[src/rtl/uart_rx_frame_ctrl_if.sv]
// Bundle of the RX frame sequencer's line, tick and consumer handshake signals.
// master: the receiver drives the received word and its status.
// slave:  the line, tick and ready source that consumes the word.
interface uart_rx_frame_ctrl_if #(
   parameter int unsigned DATA_WIDTH = 8
);
   logic                  baud_tick;
   logic                  rx_in;
   logic                  rx_ready;
   logic [DATA_WIDTH-1:0] rx_data;
   logic                  rx_valid;
   logic                  parity_err;
   logic                  frame_err;
   logic                  overrun;
   logic                  busy;

   modport master (
      input  baud_tick, rx_in, rx_ready,
      output rx_data, rx_valid, parity_err, frame_err, overrun, busy
   );

   modport slave (
      output baud_tick, rx_in, rx_ready,
      input  rx_data, rx_valid, parity_err, frame_err, overrun, busy
   );
endinterface

[src/rtl/uart_rx_frame_ctrl.sv]
// UART receive frame sequencer: synchronises rx_in, walks start / data (LSB
// first) / optional parity / stop on oversampled ticks, and hands the word
// out on a valid/ready handshake with parity, framing and overrun flags.
// Optional parity bit: define UART_RX_PARITY_EN. Without it the PARITY state
// and the parity accumulator are absent and parity_err is held 0.
module uart_rx_frame_ctrl #(
   parameter int unsigned DATA_WIDTH = 8,
   parameter int unsigned OVERSAMPLE = 16,
   parameter int unsigned PARITY_ODD = 0
) (
   input logic                 clk,
   input logic                 rst,
   uart_rx_frame_ctrl_if.master bus
);

   localparam int unsigned TW = $clog2(OVERSAMPLE);
   localparam int unsigned BW = $clog2(DATA_WIDTH);
   localparam logic [TW-1:0] HALF_LAST = TW'(OVERSAMPLE / 2 - 1);
   localparam logic [TW-1:0] FULL_LAST = TW'(OVERSAMPLE - 1);
   localparam logic [BW-1:0] BIT_LAST  = BW'(DATA_WIDTH - 1);

`ifdef UART_RX_PARITY_EN
   typedef enum logic [2:0] {S_IDLE, S_START, S_DATA, S_PARITY, S_STOP} state_t;
`else
   typedef enum logic [2:0] {S_IDLE, S_START, S_DATA, S_STOP} state_t;
`endif

   state_t                state_q, state_d;
   logic                  sync1_q, rx_s_q;
   logic [TW-1:0]         tick_cnt_q, tick_cnt_d;
   logic [BW-1:0]         bit_cnt_q, bit_cnt_d;
   logic [DATA_WIDTH-1:0] shreg_q, shreg_d;
   logic                  armed_q, armed_d;
   logic [DATA_WIDTH-1:0] rx_data_q, rx_data_d;
   logic                  rx_valid_q, rx_valid_d;
   logic                  frame_err_q, frame_err_d;
   logic                  overrun_q, overrun_d;
   logic                  busy_q, busy_d;
   logic                  hs, deliver;
`ifdef UART_RX_PARITY_EN
   logic                  par_q, par_d;
   logic                  perr_q, perr_d;
   logic                  parity_err_q, parity_err_d;
`endif

   // Next-state, frame walking and delivery/handshake bookkeeping
   always_comb begin
      state_d     = state_q;
      tick_cnt_d  = tick_cnt_q;
      bit_cnt_d   = bit_cnt_q;
      shreg_d     = shreg_q;
      armed_d     = armed_q;
      rx_data_d   = rx_data_q;
      rx_valid_d  = rx_valid_q;
      frame_err_d = frame_err_q;
      overrun_d   = overrun_q;
      deliver     = 1'b0;
`ifdef UART_RX_PARITY_EN
      par_d        = par_q;
      perr_d       = perr_q;
      parity_err_d = parity_err_q;
`endif
      hs = rx_valid_q & bus.rx_ready;

      if (hs) begin
         rx_valid_d = 1'b0;
         overrun_d  = 1'b0;
      end

      if (bus.baud_tick) begin
         case (state_q)
            S_IDLE: begin
               // After a low stop bit the line must be seen high before re-arming
               if (!armed_q) begin
                  if (rx_s_q) armed_d = 1'b1;
               end else if (!rx_s_q) begin
                  state_d    = S_START;
                  tick_cnt_d = '0;
               end
            end
            S_START: begin
               if (tick_cnt_q == HALF_LAST) begin
                  tick_cnt_d = '0;
                  bit_cnt_d  = '0;
                  state_d    = rx_s_q ? S_IDLE : S_DATA;
`ifdef UART_RX_PARITY_EN
                  par_d      = 1'b0;
`endif
               end else begin
                  tick_cnt_d = tick_cnt_q + TW'(1);
               end
            end
            S_DATA: begin
               if (tick_cnt_q == FULL_LAST) begin
                  tick_cnt_d = '0;
                  shreg_d    = {rx_s_q, shreg_q[DATA_WIDTH-1:1]};
`ifdef UART_RX_PARITY_EN
                  par_d      = par_q ^ rx_s_q;
`endif
                  if (bit_cnt_q == BIT_LAST) begin
`ifdef UART_RX_PARITY_EN
                     state_d = S_PARITY;
`else
                     state_d = S_STOP;
`endif
                  end else begin
                     bit_cnt_d = bit_cnt_q + BW'(1);
                  end
               end else begin
                  tick_cnt_d = tick_cnt_q + TW'(1);
               end
            end
`ifdef UART_RX_PARITY_EN
            S_PARITY: begin
               if (tick_cnt_q == FULL_LAST) begin
                  tick_cnt_d = '0;
                  perr_d     = rx_s_q ^ par_q ^ 1'(PARITY_ODD);
                  state_d    = S_STOP;
               end else begin
                  tick_cnt_d = tick_cnt_q + TW'(1);
               end
            end
`endif
            S_STOP: begin
               if (tick_cnt_q == FULL_LAST) begin
                  tick_cnt_d = '0;
                  deliver    = 1'b1;
                  armed_d    = rx_s_q;
                  state_d    = S_IDLE;
               end else begin
                  tick_cnt_d = tick_cnt_q + TW'(1);
               end
            end
            default: state_d = S_IDLE;
         endcase
      end

      // A completed word is accepted only if the output slot is free this cycle
      if (deliver) begin
         if (!rx_valid_q || hs) begin
            rx_data_d   = shreg_d;
            frame_err_d = ~rx_s_q;
            rx_valid_d  = 1'b1;
`ifdef UART_RX_PARITY_EN
            parity_err_d = perr_q;
`endif
         end else begin
            overrun_d = 1'b1;
         end
      end

      busy_d = (state_d != S_IDLE);
   end

   // All state, synchroniser and output registers
   always_ff @(posedge clk) begin
      if (rst) begin
         state_q     <= S_IDLE;
         sync1_q     <= 1'b1;
         rx_s_q      <= 1'b1;
         tick_cnt_q  <= '0;
         bit_cnt_q   <= '0;
         shreg_q     <= '0;
         armed_q     <= 1'b0;
         rx_data_q   <= '0;
         rx_valid_q  <= 1'b0;
         frame_err_q <= 1'b0;
         overrun_q   <= 1'b0;
         busy_q      <= 1'b0;
`ifdef UART_RX_PARITY_EN
         par_q        <= 1'b0;
         perr_q       <= 1'b0;
         parity_err_q <= 1'b0;
`endif
      end else begin
         state_q     <= state_d;
         sync1_q     <= bus.rx_in;
         rx_s_q      <= sync1_q;
         tick_cnt_q  <= tick_cnt_d;
         bit_cnt_q   <= bit_cnt_d;
         shreg_q     <= shreg_d;
         armed_q     <= armed_d;
         rx_data_q   <= rx_data_d;
         rx_valid_q  <= rx_valid_d;
         frame_err_q <= frame_err_d;
         overrun_q   <= overrun_d;
         busy_q      <= busy_d;
`ifdef UART_RX_PARITY_EN
         par_q        <= par_d;
         perr_q       <= perr_d;
         parity_err_q <= parity_err_d;
`endif
      end
   end

   assign bus.rx_data   = rx_data_q;
   assign bus.rx_valid  = rx_valid_q;
   assign bus.frame_err = frame_err_q;
   assign bus.overrun   = overrun_q;
   assign bus.busy      = busy_q;
`ifdef UART_RX_PARITY_EN
   assign bus.parity_err = parity_err_q;
`else
   // PARITY_ODD has no effect without a parity bit; the flag is constant 0
   assign bus.parity_err = 1'(PARITY_ODD) & 1'b0;
`endif

endmodule
[src/flat_wrapper.sv]
// flat-port wrapper written by rule: the top's interface ports become plain ports
module uart_rx_frame_ctrl_flat 
#(
   parameter int unsigned DATA_WIDTH = 8,
   parameter int unsigned OVERSAMPLE = 16,
   parameter int unsigned PARITY_ODD = 0
)
  (clk, rst, bus_baud_tick, bus_rx_in, bus_rx_ready, bus_rx_data, bus_rx_valid, bus_parity_err, bus_frame_err, bus_overrun, bus_busy);
  uart_rx_frame_ctrl_if #(.DATA_WIDTH(DATA_WIDTH)) bus_i ();
  input logic clk;
  input logic rst;
  input wire logic [$bits(bus_i.baud_tick)-1:0] bus_baud_tick;
  input wire logic [$bits(bus_i.rx_in)-1:0] bus_rx_in;
  input wire logic [$bits(bus_i.rx_ready)-1:0] bus_rx_ready;
  output wire logic [$bits(bus_i.rx_data)-1:0] bus_rx_data;
  output wire logic [$bits(bus_i.rx_valid)-1:0] bus_rx_valid;
  output wire logic [$bits(bus_i.parity_err)-1:0] bus_parity_err;
  output wire logic [$bits(bus_i.frame_err)-1:0] bus_frame_err;
  output wire logic [$bits(bus_i.overrun)-1:0] bus_overrun;
  output wire logic [$bits(bus_i.busy)-1:0] bus_busy;
  assign bus_i.baud_tick = bus_baud_tick;
  assign bus_i.rx_in = bus_rx_in;
  assign bus_i.rx_ready = bus_rx_ready;
  assign bus_rx_data = bus_i.rx_data;
  assign bus_rx_valid = bus_i.rx_valid;
  assign bus_parity_err = bus_i.parity_err;
  assign bus_frame_err = bus_i.frame_err;
  assign bus_overrun = bus_i.overrun;
  assign bus_busy = bus_i.busy;
  uart_rx_frame_ctrl #(.DATA_WIDTH(DATA_WIDTH), .OVERSAMPLE(OVERSAMPLE), .PARITY_ODD(PARITY_ODD)) u_core (.clk(clk), .rst(rst), .bus(bus_i));
endmodule
[config.mk]
export PLATFORM = asap7
export DESIGN_NAME = uart_rx_frame_ctrl_flat
export DESIGN_NICKNAME = d
export VERILOG_FILES = /design/src/rtl/uart_rx_frame_ctrl_if.sv /design/src/rtl/uart_rx_frame_ctrl.sv /design/src/flat_wrapper.sv
export SDC_FILE = /design/constraint.sdc
export NUM_CORES = 1
export LEC_CHECK = 0
export BUFFER_PORTS_ARGS = -buffer_cell BUFx2_ASAP7_75t_R
export CELL_PAD_IN_SITES_DETAIL_PLACEMENT = 2
export CELL_PAD_IN_SITES_GLOBAL_PLACEMENT = 2
export CORE_MARGIN = 1
export CORE_UTILIZATION = 35
export CORNER = BC
export DETAILED_ROUTE_END_ITERATION = 10
export GPL_TIMING_DRIVEN = 1
export PLACE_DENSITY = 0.85
export SLEW_MARGIN = 30
export SYNTH_ARGS = -nofsm -noshare
export SYNTH_HDL_FRONTEND = slang
export SYNTH_SLANG_ARGS = --single-unit
[constraint.sdc]
# times in ps, capacitances in fF
create_clock -name clk -period 260 [get_ports clk]
set_clock_uncertainty 10 [all_clocks]
set_input_delay 26 -clock clk [delete_from_list [all_inputs] [get_ports clk]]
set_output_delay 26 -clock clk [all_outputs]
set_load 3 [all_outputs]
==> impl_metrics.py, run 1 <==
metrics = {
    "setup_path": {
        "worstPathCellList": "OR4x1, OR4x2, AO21x2, OR2x2, OAI22x1",
        "start_kind": "register",
        "worstSetupPathType": "reg2reg",
        "cp.arrival_ps": 244,
        "required_ps": 276,
        "cp-end-kind": "register",
        "critPathSlowestCell": "DFFHQNx1",
        "cpPeakStageDelay_ps": 51,
        "worst-path-max-fanout": 8,
    },
    "cts": {
        "cts-root-buf": "BUFx2",
        "clkTransAtPathRegs_ps": 26,
        "ctsHtreeMaxLevel": 2,
        "cts_tree": "built",
        "cts_made_buffers": 5,
        "cts_setup_buffers": 0,
        "insertion_delay_ps": 39,
        "cts.repair.resized": 0,
        "hold_buffers": 3,
        "clk_path_buf_depth": 2,
        "clkSinkCount": 33,
    },
    "synthesis": {
        "synth_top_area_share_pct": 43.17,
        "synth_cell_type_count": 29,
        "syn_area_um2": 22.29,
        "synth_area_leaders": "DFFHQNx1 (43%), OAI22x1 (5.2%), INVx1 (5.1%)",
        "synth_seq_cells": 33,
        "ys_async_sr_fraction_pct": 0,
        "syn_nets": 178,
        "syn_area_per_cell_um2": 0.1289,
        "synth_cells": 173,
        "seq_area_frac_synth_pct": 43.17,
        "ys_top_cells_by_count": "DFFHQNx1 (33), INVx1 (26), AND2x2 (12), AO21x1 (12), NOR2x1 (12)",
        "synth_most_common_cell": "DFFHQNx1",
        "synthFlopType": "DFFHQNx1",
        "yosysTopAreaCell": "DFFHQNx1",
        "yosysWarnings": 1,
    },
    "layout": {
        "drive_above_1_share_pct": 31.79,
        "syn_to_final_growth_pct": 17.40,
        "fin_nets": 199,
        "diodes": 0,
        "fillers": 404,
    },
    "timing": {
        "rsz0062_at_grt": "false",
        "fmax_ghz": 4.372,
        "fin_crit_ps": 228.7,
        "hold_violations": 0,
        "worstMarginPinSlew_ps": 83.85,
        "tns_ps": 0,
        "drv_slew": 0,
        "setup-violations-final": 0,
        "finalCritPeriodShare_pct": 87.98,
        "fin_hold_ws_ps": 6.033,
        "relSlewSlack_pct": 73.80,
    },
    "grt": {
        "gr-usage-m4_pct": 2.095,
        "top_usage_layer": "M2",
        "globalRouteOverflowTotal": 0,
        "grtUsageTotal_pct": 5.349,
        "first_global_vias": 1560,
        "grt_first_pass_wirelength_um": 674,
        "grt_max_degree": 15,
        "m2_usage_pct": 10.93,
        "gr-usage-m3_pct": 10.77,
    },
    "floorplanning": {
        "die_width_um": 9.980,
        "rows": 29,
        "ios": 18,
        "start_util_pct": 35.87,
        "die_height_um": 9.980,
        "core_area_um2": 62.15,
        "dieArea_um2": 99.60,
    },
    "detailed_routing": {
        "ant_nets": 0,
        "drt_wl_total_um": 405,
        "drc": 0,
        "vias": 1479,
        "wl_m4_um": 22,
        "viasPerCell": 5.846,
        "wl_m2_um": 166,
        "wire_per_inst_um": 1.601,
        "drtIter0Drc": 23,
        "first_pass_iters": 2,
        "wl_m3_um": 202,
    },
    "job": {
        "maxCapViolations": 0,
    },
    "power": {
        "p_per_area_nw_per_um2": 16360,
        "leakagePower_uw": 0.01579,
        "peakVddDrop_mv": 3.689,
    },
    "placement": {
        "hpwl_um": 296.5,
        "port_buffers": 16,
        "gp_congestion": 0.5250,
    },
    "worst_hold_path": {
        "hp-class": "in2reg",
    },
    "run_status": {
        "status": "complete, no violations",
    },
}
[area by class of cell]
class	count	area, um2	area share, %
multi-input cells	104	10.67	40.78
flip-flops and latches	33	9.623	36.77
repair buffers	23	1.735	6.630
well taps	58	1.691	6.462
clock buffers	8	1.268	4.847
inverters	26	1.137	4.345
tie cells	1	0.04374	0.1671
[path summary, 6_finish.rpt]
path	start	end	slack, ps	cells after the start
worst max-delay path	u_core.tick_cnt_q[2]	u_core.bus.rx_data[5]	31	5
worst min-delay path	rst	u_core.tick_cnt_q[1]	6	3
worst max register to register	u_core.tick_cnt_q[2]	u_core.bus.rx_data[5]	31	5
worst min register to register	u_core.sync1_q	u_core.rx_s_q	22	1
[through the flow]
stage                     area [um2]  utilization (%)  setup WS (ps)  cells  power [uW]
after floorplan                22.29                -          42.60    173       230.2
after global placement         24.68            39.71          40.95    242       234.7
after detailed placement       24.68            39.71          37.79    242       234.7
after CTS                      26.17            42.11          30.53    253       429.9
after global routing           26.17            42.11          23.52    253       436.1
final                          26.17            42.11          31.25    253       428.1
[sequential cells by signal, indices dropped and copies added, names as in the netlist]
name                  count
u_core.armed_q            1
u_core.bit_cnt_q          3
u_core.bus.busy           1
u_core.bus.frame_err      1
u_core.bus.overrun        1
u_core.bus.rx_data        8
u_core.bus.rx_valid       1
u_core.rx_s_q             1
u_core.shreg_q            8
u_core.state_q            3
u_core.sync1_q            1
u_core.tick_cnt_q         4
[cell families after synthesis]
group | count (synthesis) | synth area share (%)
buffers and inverters | 35 | 8.764
other | 1 | 0.1962
and+or+nand+nor | 58 | 24.26
DFF | 33 | 43.17
AOI/OAI and AO/OA | 46 | 23.61
[placed cells by master (no fill, tap or decap), types with 2 or more instances in the layout]
cell type  synthesis  final
DFFHQNx1          33     33
INVx1             26     26
BUFx2              6     24
AND2x2            12     12
AO21x1            12     12
NOR2x1            12     12
NAND2x1           10     10
OAI22x1            8      8
OA21x2             7      7
AND3x1             6      6
AOI21x1            5      5
OAI21x1            5      5
OA211x2            4      4
OR3x1              4      4
BUFx3              1      4
AND5x1             3      3
OR2x2              3      3
AND4x1             2      2
OR4x1              2      2
AO32x1             2      2
BUFx12             0      2
[routing by layer]
metal | share of wire, % | vias to the layer above
M7 | 0 | -
M6 | 0 | 0
M5 | 3.5 | 0
M4 | 5.4 | 12
M3 | 50 | 37
M2 | 41 | 808
M1 | - | 622
[critical path, delay by kind of cell, from the launching register on]
kind             cells  cell delay (ps)
AO/OA/AOI/OAI        2               44
AND/OR/NAND/NOR      3              110
flip-flops           1               51
[where the power goes]
group	internal [uW]	switching, uW	total (uW)
combinational	12.5	19.3	31.8
clock	129	71.4	200
sequential	194	2.69	196
total	335	93.4	428
No activity file was read; power rests on OpenSTA's default activity.
==> run 2, diff against run 1 <==
--- a/config.mk
+++ b/config.mk
@@ -9,11 +9,11 @@
 export CELL_PAD_IN_SITES_DETAIL_PLACEMENT = 2
 export CELL_PAD_IN_SITES_GLOBAL_PLACEMENT = 2
 export CORE_MARGIN = 1
-export CORE_UTILIZATION = 35
+export CORE_UTILIZATION = 25
 export CORNER = BC
 export DETAILED_ROUTE_END_ITERATION = 10
 export GPL_TIMING_DRIVEN = 1
-export PLACE_DENSITY = 0.85
+export PLACE_DENSITY = 0.67
 export SLEW_MARGIN = 30
 export SYNTH_ARGS = -nofsm -noshare
 export SYNTH_HDL_FRONTEND = slang
==> run 2 against run 1 <==
Effect of this change: setup slack improved by 1.1 ps; clock power fell by 45%; first-iteration DRC count is 26% lower; critical path depth stayed put; total power is 21% lower; wire length up 6.7%; hold slack improved by 0.54 ps; sequential share of layout area grew 0.37 points; die area grew 31%; sequential power hardly changed; final cell count is 4.3% higher; critical endpoint is now u_core.bus.rx_data[6]; largest cell class unchanged.
==> impl_metrics.py, run 2 (same netlist as run 1, synthesis figures left out) <==
metrics = {
    "cts": {
        "cts_tree": "built",
        "clk_path_buf_depth": 2,
        "ctsHtreeMaxLevel": 2,
        "hold_buffers": 2,
        "clkTransAtPathRegs_ps": 25,
        "clkSinkCount": 33,
        "cts_setup_buffers": 0,
        "cts.repair.resized": 0,
        "insertion_delay_ps": 38,
        "cts_made_buffers": 5,
        "cts-root-buf": "BUFx2",
    },
    "timing": {
        "drv_slew": 0,
        "relSlewSlack_pct": 77.42,
        "worstMarginPinSlew_ps": 72.26,
        "finalCritPeriodShare_pct": 87.56,
        "tns_ps": 0,
        "fin_crit_ps": 227.7,
        "hold_violations": 0,
        "fin_hold_ws_ps": 6.571,
        "setup-violations-final": 0,
        "rsz0062_at_grt": "false",
        "fmax_ghz": 4.393,
    },
    "setup_path": {
        "cp-end-kind": "register",
        "rrSetupSlack_ps": 32,
        "reg2reg_depth": 5,
        "cpPeakStageDelay_ps": 50,
        "critPathSlowestCell": "DFFHQNx1",
        "worstPathCellList": "OR4x1, OR4x2, AO21x2, OR2x2, OAI22x1",
        "required_ps": 275,
        "crit_buf_inv": 0,
        "worstSetupPathType": "reg2reg",
        "start_kind": "register",
        "r2r_end": "u_core.bus.rx_data[6]",
        "reg2reg_from": "u_core.tick_cnt_q[2]",
        "cp.arrival_ps": 243,
        "worst-path-max-fanout": 8,
        "crit_family": "simple AND/OR/NAND/NOR gates",
    },
    "layout": {
        "fin_cells": 264,
        "fillers": 501,
        "layout_common_cells": "DFFHQNx1 (33), INVx1 (26), BUFx2 (25)",
        "stdcell_area_um2": 25.91,
        "diodes": 0,
        "fin_nets": 200,
        "syn_to_final_growth_pct": 16.22,
        "seq_area_um2": 9.623,
        "multiInputGateArea_um2": 10.67,
        "drive_above_1_share_pct": 32.14,
        "layout_commonest_cell": "DFFHQNx1",
    },
    "placement": {
        "hpwl_um": 317.5,
        "dpl_cell_area_um2": 25.06,
        "placedCellCount": 253,
        "gp_congestion": 0.5053,
        "port_buffers": 16,
    },
    "detailed_routing": {
        "ant_nets": 0,
        "drc": 0,
        "drt_wl_total_um": 432,
        "drtIter0Drc": 17,
        "vias": 1498,
        "wire_per_inst_um": 1.636,
        "first_pass_iters": 3,
        "viasPerCell": 5.674,
    },
    "worst_hold_path": {
        "hold_path_end": "u_core.armed_q",
        "min-delay-start": "rst",
        "whs_path_depth": 3,
        "hp-class": "in2reg",
    },
    "grt": {
        "first_global_vias": 1544,
        "grtUsageTotal_pct": 4.274,
        "globalRouteOverflowTotal": 0,
        "grt_first_pass_wirelength_um": 723,
        "grt_max_degree": 14,
    },
    "run_status": {
        "status": "complete, no violations",
    },
    "power": {
        "peakVddDrop_mv": 2.566,
        "p_per_area_nw_per_um2": 13060,
        "leakagePower_uw": 0.01512,
    },
    "floorplanning": {
        "dieArea_um2": 130.9,
        "die_height_um": 11.44,
        "ios": 18,
        "rows": 34,
        "start_util_pct": 25.85,
        "core_area_um2": 86.26,
        "die_width_um": 11.44,
    },
    "job": {
        "maxCapViolations": 0,
    },
}
[run 2: changes by cell type in the layout (fill, tap and decap cells not counted)]
cell    delta
BUFx12     -2
BUFx2      +1
BUFx24     -1
BUFx3      +1
BUFx4f     +1
INVx3      +1
[run 2: cell type report]
cell class | instances | share of cell area, %
clock buffer | 7 | 2.138
clock inverter | 1 | 0.2814
inverter | 26 | 4.389
multi-input combinational | 104 | 41.19
sequential | 33 | 37.14
tap | 68 | 7.653
tie | 1 | 0.1688
timing repair buffer | 24 | 7.034
[run 2: power by group]
part | total [uW] | internal (uW) | switching, uW
sequential | 196 | 193 | 2.65
combinational | 32.4 | 12.9 | 19.5
clock | 110 | 42.1 | 67.7
total | 338 | 248 | 89.9
[run 2: through the flow]
| step | worst slack (ps) | utilization (%) | total power [uW] |
|---|---|---|---|
| after floorplan | 42.60 | - | 230.2 |
| after global placement | 40.40 | 29.06 | 235.7 |
| after detailed placement | 37.56 | 29.06 | 235.6 |
| after CTS | 32.27 | 29.95 | 340.0 |
| after global routing | 26.79 | 30.04 | 350.1 |
| final | 32.35 | 30.04 | 338.3 |
[run 2: worst max-delay path by stage]
stage | from | end | depth (start not counted) | slack [ps]
3_3_place_gp | u_core.tick_cnt_q[2] | u_core.bus.rx_data[5] | 5 | 40
3_5_place_dp | u_core.tick_cnt_q[2] | u_core.bus.rx_data[5] | 5 | 38
2_1_floorplan | u_core.tick_cnt_q[1] | u_core.bus.rx_data[5] | 6 | 43
4_1_cts | u_core.tick_cnt_q[2] | u_core.bus.rx_data[6] | 5 | 32
5_1_grt | u_core.tick_cnt_q[2] | u_core.bus.rx_data[6] | 5 | 27
6_report | u_core.tick_cnt_q[2] | u_core.bus.rx_data[6] | 5 | 32
[run 2: per-layer routing]
| layer | vias up | track usage, % | share of wire (%) | routed length, um |
|---|---|---|---|---|
| M1 | 624 | - | - | - |
| M2 | 832 | 9.323 | 45 | 195 |
| M3 | 28 | 8.278 | 48 | 207 |
| M4 | 14 | 1.743 | 3.7 | 16 |
| M5 | 0 | 1.555 | 2.8 | 12 |
| M6 | 0 | 0 | 0 | 0 |
| M7 | - | 0 | 0 | 0 |
[run 2: worst min-delay path: cells and delay by family]
kind	cells	cell delay, ps
AO/OA/AOI/OAI	1	8
buffers and inverters	2	33
==> run 3, diff against run 2 <==
--- a/config.mk
+++ b/config.mk
@@ -5,6 +5,7 @@
 export SDC_FILE = /design/constraint.sdc
 export NUM_CORES = 1
 export LEC_CHECK = 0
+export ABC_AREA = 1
 export BUFFER_PORTS_ARGS = -buffer_cell BUFx2_ASAP7_75t_R
 export CELL_PAD_IN_SITES_DETAIL_PLACEMENT = 2
 export CELL_PAD_IN_SITES_GLOBAL_PLACEMENT = 2
@@ -13,7 +14,7 @@
 export CORNER = BC
 export DETAILED_ROUTE_END_ITERATION = 10
 export GPL_TIMING_DRIVEN = 1
-export PLACE_DENSITY = 0.67
+export PLACE_DENSITY = 0.66
 export SLEW_MARGIN = 30
 export SYNTH_ARGS = -nofsm -noshare
 export SYNTH_HDL_FRONTEND = slang
==> run 3 against run 2 <==
Effect of this change: sequential share of layout area fell by 7.2 points; flip-flop and latch count did not move; global-route usage fell by 0.23 points; non-clock buffer count fell by 2; register-to-register slack improved by 16 ps; maximum frequency rose by 7.5%.
==> impl_metrics.py, run 3 <==
metrics = {
    "power": {
        "p_per_area_nw_per_um2": 12630,
        "leakagePower_uw": 0.01833,
        "peakVddDrop_mv": 6.720,
    },
    "detailed_routing": {
        "drc": 0,
        "ant_nets": 0,
        "drtIter0Drc": 11,
        "vias": 1725,
        "viasPerCell": 5.547,
        "drt_wl_total_um": 504,
        "first_pass_iters": 2,
        "wire_per_inst_um": 1.621,
    },
    "setup_path": {
        "start_kind": "register",
        "critPathSlowestCell": "DFFHQNx1",
        "required_ps": 277,
        "worstSetupPathType": "reg2reg",
        "cpPeakStageDelay_ps": 71,
        "worst-path-max-fanout": 8,
        "cp.arrival_ps": 229,
        "cp-end-kind": "register",
        "worstPathCellList": "NAND3x2, NOR2x2, NAND3x1, NAND2x1, AOI21x1",
    },
    "synthesis": {
        "synthFlopType": "DFFHQNx1",
        "ys_top_cells_by_count": "DFFHQNx1 (33), INVx1 (26), OAI21x1 (26), NAND2x1 (25), AOI21x1 (22)",
        "synth_cells": 214,
        "ys_async_sr_fraction_pct": 0,
        "synth_top_area_share_pct": 33.86,
        "syn_area_per_cell_um2": 0.1328,
        "yosysWarnings": 1,
        "synth_area_leaders": "DFFHQNx1 (34%), OAI21x1 (11%), AOI21x1 (9.0%)",
        "synth_simple_gate_area_share_pct": 32.12,
        "synth_most_common_cell": "DFFHQNx1",
        "synth_comb_area_leader": "simple AND/OR/NAND/NOR gates",
        "yosysTopAreaCell": "DFFHQNx1",
        "syn_area_um2": 28.42,
        "syn_nets": 219,
        "synth-compound-area-share_pct": 23.60,
        "synth_fa_ha_area_share_pct": 0,
        "seq_area_frac_synth_pct": 33.86,
        "synth-xor-area-share_pct": 0.5644,
        "synth_cell_type_count": 26,
        "synth_seq_cells": 33,
    },
    "cts": {
        "cts_made_buffers": 5,
        "cts_setup_buffers": 0,
        "insertion_delay_ps": 39,
        "clkSinkCount": 33,
        "cts_tree": "built",
        "ctsHtreeMaxLevel": 2,
        "clkTransAtPathRegs_ps": 29,
        "cts-root-buf": "BUFx2",
        "clk_path_buf_depth": 2,
    },
    "floorplanning": {
        "die_width_um": 12.66,
        "core_area_um2": 111.5,
        "dieArea_um2": 160.3,
        "ios": 18,
        "start_util_pct": 25.50,
        "rows": 39,
        "die_height_um": 12.66,
    },
    "layout": {
        "layout_common_cells": "DFFHQNx1 (33), INVx1 (26), OAI21x1 (26), NAND2x1 (25), BUFx2 (24)",
        "syn_to_final_growth_pct": 13.09,
        "drive_above_1_share_pct": 21.46,
        "diodes": 0,
        "fin_nets": 237,
        "layout_commonest_cell": "DFFHQNx1",
    },
    "placement": {
        "hpwl_um": 385.1,
        "port_buffers": 16,
        "gp_congestion": 0.5190,
    },
    "worst_hold_path": {
        "hp-class": "in2reg",
    },
    "timing": {
        "tns_ps": 0,
        "rsz0062_at_grt": "false",
        "setup-violations-final": 0,
        "finalCritPeriodShare_pct": 81.42,
        "relSlewSlack_pct": 73.73,
        "worstMarginPinSlew_ps": 84.05,
        "fmax_ghz": 4.724,
        "hold_violations": 0,
        "fin_hold_ws_ps": 4.972,
        "fin_crit_ps": 211.7,
        "drv_slew": 0,
    },
    "grt": {
        "globalRouteOverflowTotal": 0,
        "first_global_vias": 1765,
        "grt_first_pass_wirelength_um": 844,
        "grt_max_degree": 19,
        "grtUsageTotal_pct": 4.047,
    },
    "run_status": {
        "status": "complete, no violations",
    },
    "job": {
        "maxCapViolations": 0,
    },
}
run 3: cell count changes after synthesis, sizes merged, moves of 10 or more:
cell,change
NAND3,+17
AOI21,+17
NOR2,+11
NAND2,+14
AND2,-10
OAI21,+21
run 3: logic make-up (layout without fill, tap and decap cells):
logic type / after synthesis / count (layout)
compound gates: 59 / 59
xor+xnor: 1 / 1
buf+inv: 42 / 61
flops: 33 / 33
other cells: 1 / 1
simple gates: 78 / 78
run 3: worst paths after layout:
check                     from               endpoint  slack, ps  cells past startpoint
max          u_core.state_q[2]  u_core.bus.rx_data[4]         48                      5
min               bus_rx_ready     u_core.bus.overrun          5                      4
max reg2reg  u_core.state_q[2]  u_core.bus.rx_data[4]         48                      5
min reg2reg     u_core.sync1_q          u_core.rx_s_q         21                      1
run 3: through the flow:
step | power (uW) | cell area [um2] | cells | util [%] | worst slack (ps)
5_1_grt | 416.2 | 32.13 | 311 | 28.83 | 38.70
3_5_place_dp | 249.6 | 30.94 | 300 | 27.76 | 52.18
2_1_floorplan | 245.0 | 28.42 | 214 | - | 74.17
4_1_cts | 408.6 | 32.13 | 311 | 28.83 | 47.90
6_report | 405.9 | 32.13 | 311 | 28.83 | 48.31
3_3_place_gp | 249.2 | 30.94 | 300 | 27.76 | 53.37
run 3: final cells by class:
type / instances / area (um2)
Timing Repair Buffer: 22 / 1.648
Inverter: 31 / 1.575
Fill cell: 594 / 79.32
Tap cell: 78 / 2.274
Tie cell: 1 / 0.04374
Clock buffer: 6 / 0.8019
Clock inverter: 2 / 0.1750
Sequential cell: 33 / 9.623
Multi-Input combinational cell: 138 / 15.99
run 3: metal layers:
layer  part of all wire (%)  wire, um  GRT usage (%)  vias up
M4                      3.6        18          1.374       14
M2                       44       224          9.361      957
M6                        0         0              0        0
M1                        -         -              -      716
M5                     0.99         5         0.4563        0
M3                       51       256          8.385       38
M7                        0         0              0        -
run 3: critical path, delay by kind of cell, from the launching register on:
kind / cells / cell delay [ps]
AOI/OAI and AO/OA: 1 / 10
DFF: 1 / 71
and+or+nand+nor: 4 / 106
run 3: timing repair:
action / 4_1_cts / 5_1_grt
resized for setup: 0 / 0
hold buffers: 3 / 0
hold endpoints to repair: 2 / 0
run 3: power by group:
group          total [uW]  leakage, uW  switching (uW)  internal, uW
Clock                 164     0.000805            80.7          82.8
Sequential            198      0.00537            4.03           193
Combinational        44.8       0.0122            31.0          13.7
